File: src/rtl/motion_diff_detect.sv
`default_nettype none
// ============================================================================
//  Module   : motion_diff_detect
//  Purpose  : Frame-difference motion detector. Each pixel gets a registered
//             absolute difference and a strict threshold compare, producing a
//             binary mask with the sync signals delayed to match (2 clk).
//             Per-frame statistics (motion pixel count, motion flag and an
//             optional bounding box) are published once each frame completes.
//  Ports    : clk, rst_n                     - pixel clock, async active-low reset
//             data_cur, data_next, threshold - pixel pair and difference threshold
//             per_frame_vsync/href/clken     - input frame/line/pixel valid
//             post_frame_vsync/href/clken    - sync signals delayed by 2 clk
//             post_img_bit                   - mask, all-ones = motion
//             motion_cnt, motion_flag        - last completed frame statistics
//             frame_done                     - 1-cycle pulse on statistics update
//             bbox_xmin/xmax/ymin/ymax       - motion bounding box
//  Options  : MOTION_BBOX_EN - build the bounding-box trackers; when undefined
//             the bbox outputs are tied to 0.
//  Revision : 1.0 - initial release
// ============================================================================
module motion_diff_detect #(
    parameter int DATA_W     = 8,
    parameter int X_W        = 11,
    parameter int Y_W        = 11,
    parameter int CNT_W      = 21,
    parameter int MIN_PIXELS = 64
) (
    input  logic              clk,
    input  logic              rst_n,
    input  logic [DATA_W-1:0] data_cur,
    input  logic [DATA_W-1:0] data_next,
    input  logic [DATA_W-1:0] threshold,
    input  logic              per_frame_vsync,
    input  logic              per_frame_href,
    input  logic              per_frame_clken,
    output logic              post_frame_vsync,
    output logic              post_frame_href,
    output logic              post_frame_clken,
    output logic [DATA_W-1:0] post_img_bit,
    output logic [CNT_W-1:0]  motion_cnt,
    output logic              motion_flag,
    output logic              frame_done,
    output logic [X_W-1:0]    bbox_xmin,
    output logic [X_W-1:0]    bbox_xmax,
    output logic [Y_W-1:0]    bbox_ymin,
    output logic [Y_W-1:0]    bbox_ymax
);

    typedef enum logic [1:0] {
        S_IDLE    = 2'd0,
        S_ACTIVE  = 2'd1,
        S_PUBLISH = 2'd2
    } state_t;

    // ------------------------------------------------------------------
    // Pixel pipeline: stage 1 = |diff| + threshold capture, stage 2 = mask
    // ------------------------------------------------------------------
    logic [DATA_W-1:0] diff_d;
    logic [DATA_W-1:0] diff_q;
    logic [DATA_W-1:0] thr_q;
    logic [2:0]        sync1_q;   // {vsync, href, clken}
    logic [2:0]        sync2_q;
    logic              mask_q;

    // Subtract the smaller from the larger so the result never wraps.
    assign diff_d = (data_next >= data_cur) ? (data_next - data_cur)
                                            : (data_cur - data_next);

    always_ff @(posedge clk or negedge rst_n) begin
        if (!rst_n) begin
            diff_q  <= '0;
            thr_q   <= '0;
            sync1_q <= '0;
            sync2_q <= '0;
            mask_q  <= 1'b0;
        end else begin
            diff_q  <= diff_d;
            thr_q   <= threshold;
            sync1_q <= {per_frame_vsync, per_frame_href, per_frame_clken};
            sync2_q <= sync1_q;
            mask_q  <= (diff_q > thr_q);
        end
    end

    assign post_frame_vsync = sync2_q[2];
    assign post_frame_href  = sync2_q[1];
    assign post_frame_clken = sync2_q[0];
    assign post_img_bit     = {DATA_W{mask_q}};

    // ------------------------------------------------------------------
    // Frame control
    // ------------------------------------------------------------------
    logic   vs_prev_q;
    logic   armed_q;      // set once input vsync has been seen low after reset
    logic   pend_q, pend_d;
    state_t state_q, state_d;
    logic   vs_rise, vs_fall, hit;
    logic   clr, acc_en, publish;

    // A frame already running when reset is released must not be counted:
    // its post vsync rises out of the reset-cleared pipeline, so edges are
    // ignored until the input vsync has been observed low at least once.
    assign vs_rise = post_frame_vsync & ~vs_prev_q & armed_q;
    assign vs_fall = ~post_frame_vsync & vs_prev_q;
    assign hit     = post_frame_vsync & post_frame_href & post_frame_clken & mask_q;

    always_ff @(posedge clk or negedge rst_n) begin
        if (!rst_n) begin
            vs_prev_q <= 1'b0;
            armed_q   <= 1'b0;
            pend_q    <= 1'b0;
            state_q   <= S_IDLE;
        end else begin
            vs_prev_q <= post_frame_vsync;
            armed_q   <= armed_q | ~per_frame_vsync;
            pend_q    <= pend_d;
            state_q   <= state_d;
        end
    end

    always_comb begin
        state_d = state_q;
        pend_d  = pend_q;
        clr     = 1'b0;
        acc_en  = 1'b0;
        publish = 1'b0;
        case (state_q)
            S_IDLE: begin
                if (vs_rise || pend_q) begin
                    clr     = 1'b1;
                    pend_d  = 1'b0;
                    state_d = S_ACTIVE;
                end
            end
            S_ACTIVE: begin
                acc_en = 1'b1;
                if (vs_fall) begin
                    state_d = S_PUBLISH;
                end
            end
            S_PUBLISH: begin
                publish = 1'b1;
                // A new frame starting right now is remembered for IDLE.
                if (vs_rise) begin
                    pend_d = 1'b1;
                end
                state_d = S_IDLE;
            end
            default: state_d = S_IDLE;
        endcase
    end

    // ------------------------------------------------------------------
    // Motion pixel count and published statistics
    // ------------------------------------------------------------------
    logic [CNT_W-1:0] acc_q;
    logic [CNT_W-1:0] cnt_q;
    logic             flag_q;
    logic             done_q;

    always_ff @(posedge clk or negedge rst_n) begin
        if (!rst_n) begin
            acc_q  <= '0;
            cnt_q  <= '0;
            flag_q <= 1'b0;
            done_q <= 1'b0;
        end else begin
            if (clr) begin
                acc_q <= {{(CNT_W-1){1'b0}}, hit};
            end else if (acc_en && hit && (acc_q != {CNT_W{1'b1}})) begin
                acc_q <= acc_q + 1'b1;
            end
            if (publish) begin
                cnt_q  <= acc_q;
                flag_q <= (acc_q >= CNT_W'(MIN_PIXELS));
            end
            done_q <= publish;
        end
    end

    assign motion_cnt  = cnt_q;
    assign motion_flag = flag_q;
    assign frame_done  = done_q;

`ifdef MOTION_BBOX_EN
    // ------------------------------------------------------------------
    // Coordinates of the stage-2 pixel and bounding-box trackers
    // ------------------------------------------------------------------
    logic [X_W-1:0] x_q, xmin_q, xmax_q, bxmin_q, bxmax_q;
    logic [Y_W-1:0] y_q, ymin_q, ymax_q, bymin_q, bymax_q;
    logic           href_prev_q;

    always_ff @(posedge clk or negedge rst_n) begin
        if (!rst_n) begin
            x_q         <= '0;
            y_q         <= '0;
            href_prev_q <= 1'b0;
            xmin_q      <= '0;
            xmax_q      <= '0;
            ymin_q      <= '0;
            ymax_q      <= '0;
            bxmin_q     <= '0;
            bxmax_q     <= '0;
            bymin_q     <= '0;
            bymax_q     <= '0;
        end else begin
            href_prev_q <= post_frame_href;

            if (!post_frame_href) begin
                x_q <= '0;
            end else if (post_frame_clken && (x_q != {X_W{1'b1}})) begin
                x_q <= x_q + 1'b1;
            end

            if (!post_frame_vsync) begin
                y_q <= '0;
            end else if (href_prev_q && !post_frame_href && (y_q != {Y_W{1'b1}})) begin
                y_q <= y_q + 1'b1;
            end

            if (clr) begin
                xmin_q <= hit ? x_q : {X_W{1'b1}};
                xmax_q <= hit ? x_q : '0;
                ymin_q <= hit ? y_q : {Y_W{1'b1}};
                ymax_q <= hit ? y_q : '0;
            end else if (acc_en && hit) begin
                if (x_q < xmin_q) xmin_q <= x_q;
                if (x_q > xmax_q) xmax_q <= x_q;
                if (y_q < ymin_q) ymin_q <= y_q;
                if (y_q > ymax_q) ymax_q <= y_q;
            end

            // An empty frame leaves the trackers at their init values, so
            // publish zeros instead.
            if (publish) begin
                bxmin_q <= (acc_q == '0) ? '0 : xmin_q;
                bxmax_q <= (acc_q == '0) ? '0 : xmax_q;
                bymin_q <= (acc_q == '0) ? '0 : ymin_q;
                bymax_q <= (acc_q == '0) ? '0 : ymax_q;
            end
        end
    end

    assign bbox_xmin = bxmin_q;
    assign bbox_xmax = bxmax_q;
    assign bbox_ymin = bymin_q;
    assign bbox_ymax = bymax_q;
`else
    assign bbox_xmin = '0;
    assign bbox_xmax = '0;
    assign bbox_ymin = '0;
    assign bbox_ymax = '0;
`endif

endmodule
`default_nettype wire

File: config.mk
export PLATFORM = asap7
export DESIGN_NAME = motion_diff_detect
export DESIGN_NICKNAME = d
export VERILOG_FILES = /design/src/rtl/motion_diff_detect.sv
export SDC_FILE = /design/constraint.sdc
export NUM_CORES = 1
export LEC_CHECK = 0
export BUFFER_PORTS_ARGS = -buffer_cell BUFx4_ASAP7_75t_R
export CAP_MARGIN = 30
export CORE_UTILIZATION = 45
export CORNER = WC
export DETAILED_ROUTE_END_ITERATION = 6
export PLACE_DENSITY = 0.74
export RECOVER_POWER = 25
export SLEW_MARGIN = 40
export SYNTH_ARGS = -nofsm -noshare
export SYNTH_HDL_FRONTEND = slang
export SYNTH_SLANG_ARGS = --single-unit
File: constraint.sdc
# times in ps, capacitances in fF
create_clock -name clk -period 1090 [get_ports clk]
set_clock_uncertainty 15 [all_clocks]
set_input_delay 218 -clock clk [delete_from_list [all_inputs] [get_ports clk]]
set_output_delay 218 -clock clk [all_outputs]
set_load 2 [all_outputs]
==> results.json, run 1 <==
{
  "status": "finished clean",
  "grt_pass1_vias": 3619,
  "yosys-top-cells-count": "DFFASRHQNx1 (72), INVx1 (63), BUFx2 (61)",
  "cts_setup_buffers": 0,
  "dr_wl_m4_um": 85,
  "cpPeakStageDelay_ps": 67,
  "hpwl_um": 740,
  "fin_crit_ps": 611,
  "grt_setup_unrepaired": "false",
  "cts-buffers-inserted": 9,
  "synth_top_area_cell": "DFFASRHQNx1",
  "r2r_cells": 7,
  "hold_viol": 0,
  "die-area_um2": 182,
  "p_per_area_mw_per_mm2": 2810,
  "syn_to_final_growth_pct": 18.3,
  "hold_path_class": "flip-flop to flip-flop",
  "port_buffers": 62,
  "synth_area_leaders": "DFFASRHQNx1 (46%), BUFx2 (7.5%), OA21x2 (5.5%), NAND2x1 (5.3%), INVx1 (4.7%)",
  "irDropWorstVdd_mv": 0.978,
  "drt-vias-per-instance": 5.74,
  "die_h_um": 13.5,
  "nets": 581,
  "crit_fanout": 9,
  "grt-ovfl-total": 0,
  "die_w_um": 13.5,
  "utilization_pct": 54.2,
  "grt_max_degree": 42,
  "routabilityCongestion": 0.522,
  "worst_slew_pin_slew_ps": 283,
  "fmax_ghz": 1.64,
  "whs_ps": 53.8,
  "drt-m2-wl_um": 307,
  "dr.pass1.iters": 3,
  "wl_um": 916,
  "maxSlewViolCount": 0,
  "synth_most_common_cell": "DFFASRHQNx1",
  "track_usage_pct": 6.43,
  "cts_max_path_buffers": 2,
  "synth_top_cell_area_share_pct": 46.1,
  "ios": 107,
  "worstPathRequired_ps": 1133,
  "async_flop_share_pct": 100,
  "synth_cells": 424,
  "cts.htree.levels": 3,
  "ys.flop_type": "DFFASRHQNx1",
  "design_area_um2": 70.1,
  "relSlewSlack_pct": 11.7,
  "cts_tree": "done",
  "post_drt_wl_per_cell_um": 1.44,
  "worst-r2r-setup-slack_ps": 531,
  "cp-start-kind": "primary input",
  "top_layer": "M5",
  "p_total_mw": 0.197,
  "placementRows": 42,
  "ys_seq_elements": 72,
  "diodes": 0,
  "setup_viol": 0,
  "syn_avg_cell_area_um2": 0.140,
  "clk_pin_slew_ps": 30,
  "holdPathStages": 1,
  "cts_root_buf": "BUFx4",
  "netlist_area_um2": 59.2,
  "via_count": 3654,
  "path_cells": "BUFx4 > INVx1 > NAND2x1 > FAx1 > MAJx2 > AOI21x1 > AO211x2 > OA211x2 > AO21x1 > XNOR2x2",
  "start_util_pct": 45.8,
  "placed_cell_area_um2": 68.6,
  "crit_path_top_delay_cell": "OA211x2",
  "cts_hold_buf": 0,
  "drive_above_1_share_pct": 32.7,
  "p_leak_nw": 640,
  "grt_pass1_wl_um": 1510,
  "yosysSeqAreaShare_pct": 46.1,
  "drc": 0,
  "path_class": "primary input to flip-flop",
  "core_area_um2": 129,
  "cts-resized-gates": 0,
  "cap_violations": 0,
  "tns_ps": 0,
  "arrival_ps": 654,
  "fin_crit_sh_pct": 56.0,
  "ant_nets": 0,
  "endpoint_kind": "flip-flop",
  "clock-sinks": 72,
  "drtIter0Drc": 114,
  "clk_latency_ps": 89,
  "yosysWarnings": 1,
  "dr_wl_m3_um": 454,
  "synth_cell_type_count": 35
}
==> final cells by class <==
class,count,area [µm²]
Fill cell,712,59.1
Sequential cell,72,27.3
Tap cell,84,2.45
Multi-Input combinational cell,225,24.6
Timing Repair Buffer,63,6.39
Inverter,63,2.78
Clock buffer,14,1.52
Tie cell,116,5.07
==> worst paths after layout <==
kind / startpoint / end
max: data_next[0] / diff_q[7]$_DFF_PN0_
min reg2reg: sync1_q[2]$_DFF_PN0_ / sync2_q[2]$_DFF_PN0_
max reg2reg: acc_q[0]$_DFFE_PN0P_ / acc_q[12]$_DFFE_PN0P_
min in group asynchronous: rst_n / motion_cnt[14]$_DFFE_PN0P_
max in group asynchronous: rst_n / acc_q[16]$_DFFE_PN0P_
min: sync1_q[2]$_DFF_PN0_ / sync2_q[2]$_DFF_PN0_
==> layer usage <==
layer / vias up / track usage, %
M6: 0 / 0
M3: 188 / 13.0
M1: 1441 / -
M5: 0 / 3.90
M7: - / 0
M4: 75 / 2.72
M2: 1950 / 12.2
==> sequential cells by signal (all words and copies together), names as in the netlist <==
| name | cells |
|---|---|
| armed_q | 1 |
| motion_cnt | 21 |
| acc_q | 21 |
| pend_q | 1 |
| diff_q | 8 |
| thr_q | 8 |
| sync1_q | 3 |
| vs_prev_q | 1 |
| frame_done | 1 |
| sync2_q | 3 |
| motion_flag | 1 |
| mask_q | 1 |
| state_q | 2 |
==> critical path, delay by kind of cell <==
family	cells	cell delay, ps
simple gates	1	33
compound gates	4	185
xor+xnor	1	43
fa+ha+maj	2	103
buf+inv	2	68
==> layout by cell type (no fill, tap or decap), drive strengths merged, types with 8 or more instances in the layout <==
cell type,count
AND2,14
AND3,17
AO21,15
BUF,77
DFFASRHQN,72
INV,63
MAJ,12
NAND2,36
NOR2,8
OA21,32
OR2,8
OR3,17
TIEHI,72
TIELO,44
XNOR2,17
XOR2,8
==> power by group <==
part           switching, mW  internal (mW)  total, mW
sequential           0.00602         0.0691     0.0753
clock                 0.0181         0.0191     0.0372
combinational         0.0380         0.0457     0.0842
total                 0.0622          0.134      0.197
==> cell families (layout without fill, tap and decap cells) <==
family | after synthesis | in the layout | share of synthesized area, %
flops | 72 | 72 | 46.1
buf+inv | 125 | 140 | 12.3
fa+ha+maj | 14 | 14 | 3.35
compound gates | 73 | 73 | 14.1
simple gates | 113 | 113 | 17.3
other cells | 2 | 116 | 0.148
xor+xnor | 25 | 25 | 6.79
==> stage by stage <==
| step | setup slack, ps | std cells |
|---|---|---|
| 6_report | 479 | 637 |
| 5_1_grt | 474 | 637 |
| 4_1_cts | 484 | 637 |
| 3_5_place_dp | 388 | 623 |
| 3_3_place_gp | 398 | 623 |
| 2_1_floorplan | 440 | 538 |
No activity file was read; power rests on OpenSTA's default activity.
==> run 2, diff against run 1 <==
Settings changed: PLACE_DENSITY 0.74 to 0.76.
Clock period 1090 ps to 535 ps, I/O delays scaled along.
==> results.json, run 2 (synthesized netlist as in run 1, its figures left out) <==
{
  "pre_cts_slack_ps": -1.97,
  "via_count": 3831,
  "core_area_um2": 129,
  "cap_violations": 0,
  "placed_cell_area_um2": 71.5,
  "tns_ps": 0,
  "grt_pass1_vias": 3837,
  "cpPeakStageDelay_ps": 108,
  "path_class": "flip-flop to flip-flop",
  "final_cell_mix": "DFFASRHQNx1 (72), TIEHIx1 (72), BUFx4 (70), INVx1 (61), TIELOx1 (44)",
  "track_usage_pct": 6.87,
  "clock-sinks": 72,
  "crit_fanout": 5,
  "clk_pin_slew_ps": 34,
  "drtIter0Drc": 76,
  "drt-vias-per-instance": 5.68,
  "hold_viol": 0,
  "arrival_ps": 571,
  "cts-buffers-inserted": 9,
  "wl_um": 968,
  "clk_latency_ps": 90,
  "p_total_mw": 0.423,
  "fin_crit_ps": 525,
  "cts_tree": "done",
  "cts_root_buf": "BUFx4",
  "cts.htree.levels": 3,
  "p_per_area_mw_per_mm2": 5760,
  "worst_slack_ps": 10.3,
  "path_common_cell": "OR4x1",
  "fmax_ghz": 1.91,
  "crit_path_top_delay_cell": "DFFASRHQNx1",
  "p_leak_nw": 707,
  "cts-resized-gates": 0,
  "path_cells": "OR4x1 > OR3x1 > AO211x2 > OR2x2 > OR4x1 > XOR2x2 > AND2x4",
  "hpwl_um": 820,
  "cp-start-kind": "flip-flop",
  "critPathBufInv": 0,
  "worstPathRequired_ps": 581,
  "drc": 0,
  "grt_max_degree": 33,
  "routabilityCongestion": 0.525,
  "ios": 107,
  "port_buffers": 62,
  "relSlewSlack_pct": 46.4,
  "drive_above_1_share_pct": 36.9,
  "cp.depth": 7,
  "setup_viol": 0,
  "fin_crit_sh_pct": 98.1,
  "dr.pass1.iters": 4,
  "status": "finished clean",
  "die-area_um2": 182,
  "design_area_um2": 73.4,
  "nets": 616,
  "ant_nets": 0,
  "hold_path_class": "primary input to flip-flop",
  "utilization_pct": 56.8,
  "irDropWorstVdd_mv": 2.18,
  "grt_setup_unrepaired": "false",
  "die_h_um": 13.5,
  "start_util_pct": 45.8,
  "maxSlewViolCount": 0,
  "diodes": 0,
  "final.fill_count": 678,
  "placementRows": 42,
  "grt_pass1_wl_um": 1630,
  "die_w_um": 13.5,
  "critPathTopFamily": "simple AND/OR/NAND/NOR gates",
  "r2r_cells": 7,
  "syn_to_final_growth_pct": 23.9,
  "grt-ovfl-total": 0,
  "post_drt_wl_per_cell_um": 1.44,
  "endpoint_kind": "flip-flop",
  "holdPathStages": 1,
  "cts_max_path_buffers": 2,
  "worst_slew_pin_slew_ps": 172
}
-- run 2: metal layers --
layer  wire, µm  global-route usage (%)  up-vias
M1            -                       -     1514
M2          309                    13.3     2023
M3          506                    14.7      225
M4           97                    2.76       69
M5           56                    2.95        0
M6            0                       0        0
M7            0                       0        -
-- run 2: cell type report --
| class | count | area, µm² | share of cell area [%] |
|---|---|---|---|
| clock buffers | 14 | 1.85 | 2.52 |
| inverters | 63 | 2.78 | 3.79 |
| repair buffers | 98 | 9.19 | 12.5 |
| tie cells | 116 | 5.07 | 6.91 |
| well taps | 84 | 2.45 | 3.34 |
| clock inverters | 2 | 0.204 | 0.278 |
| multi-input cells | 225 | 24.6 | 33.5 |
| flip-flops and latches | 72 | 27.3 | 37.2 |
-- run 2: path summary, 6_finish.rpt --
path | start | slack [ps] | end
setup / recovery | sync2_q[2]$_DFF_PN0_ | 10 | acc_q[12]$_DFFE_PN0P_
hold / removal | per_frame_href | 10 | sync1_q[1]$_DFF_PN0_
setup reg to reg | sync2_q[2]$_DFF_PN0_ | 10 | acc_q[12]$_DFFE_PN0P_
hold reg to reg | sync1_q[0]$_DFF_PN0_ | 49 | sync2_q[0]$_DFF_PN0_
max in group asynchronous | rst_n | 221 | acc_q[11]$_DFFE_PN0P_
min in group asynchronous | rst_n | 47 | motion_cnt[3]$_DFFE_PN0P_
-- run 2: report_power, final --
part / leakage, nW / switching (mW) / internal (mW)
Clock: 36.8 / 0.0424 / 0.0524
Sequential: 162 / 0.0111 / 0.141
Combinational: 508 / 0.0797 / 0.0961
-- run 2: worst register-to-register path, delay by kind of cell, from the launching register on --
kind	cells	stage delay (ps)
simple gates	5	270
flops	1	108
xor+xnor	1	56
compound gates	1	49
-- run 2: through the flow --
stage / instances / hold WS, ps
5_1_grt: 674 / 1.81
4_1_cts: 672 / 2.99
3_5_place_dp: 656 / 53.8
3_3_place_gp: 654 / 53.0
6_report: 674 / 10.0
2_1_floorplan: 538 / 52.2
-- run 2: repair_timing --
action                                  CTS  global route
endpoints found under the setup margin    0             1
hold endpoints to repair                  0             4
setup buffers                             0             1
hold buffers                              0             1
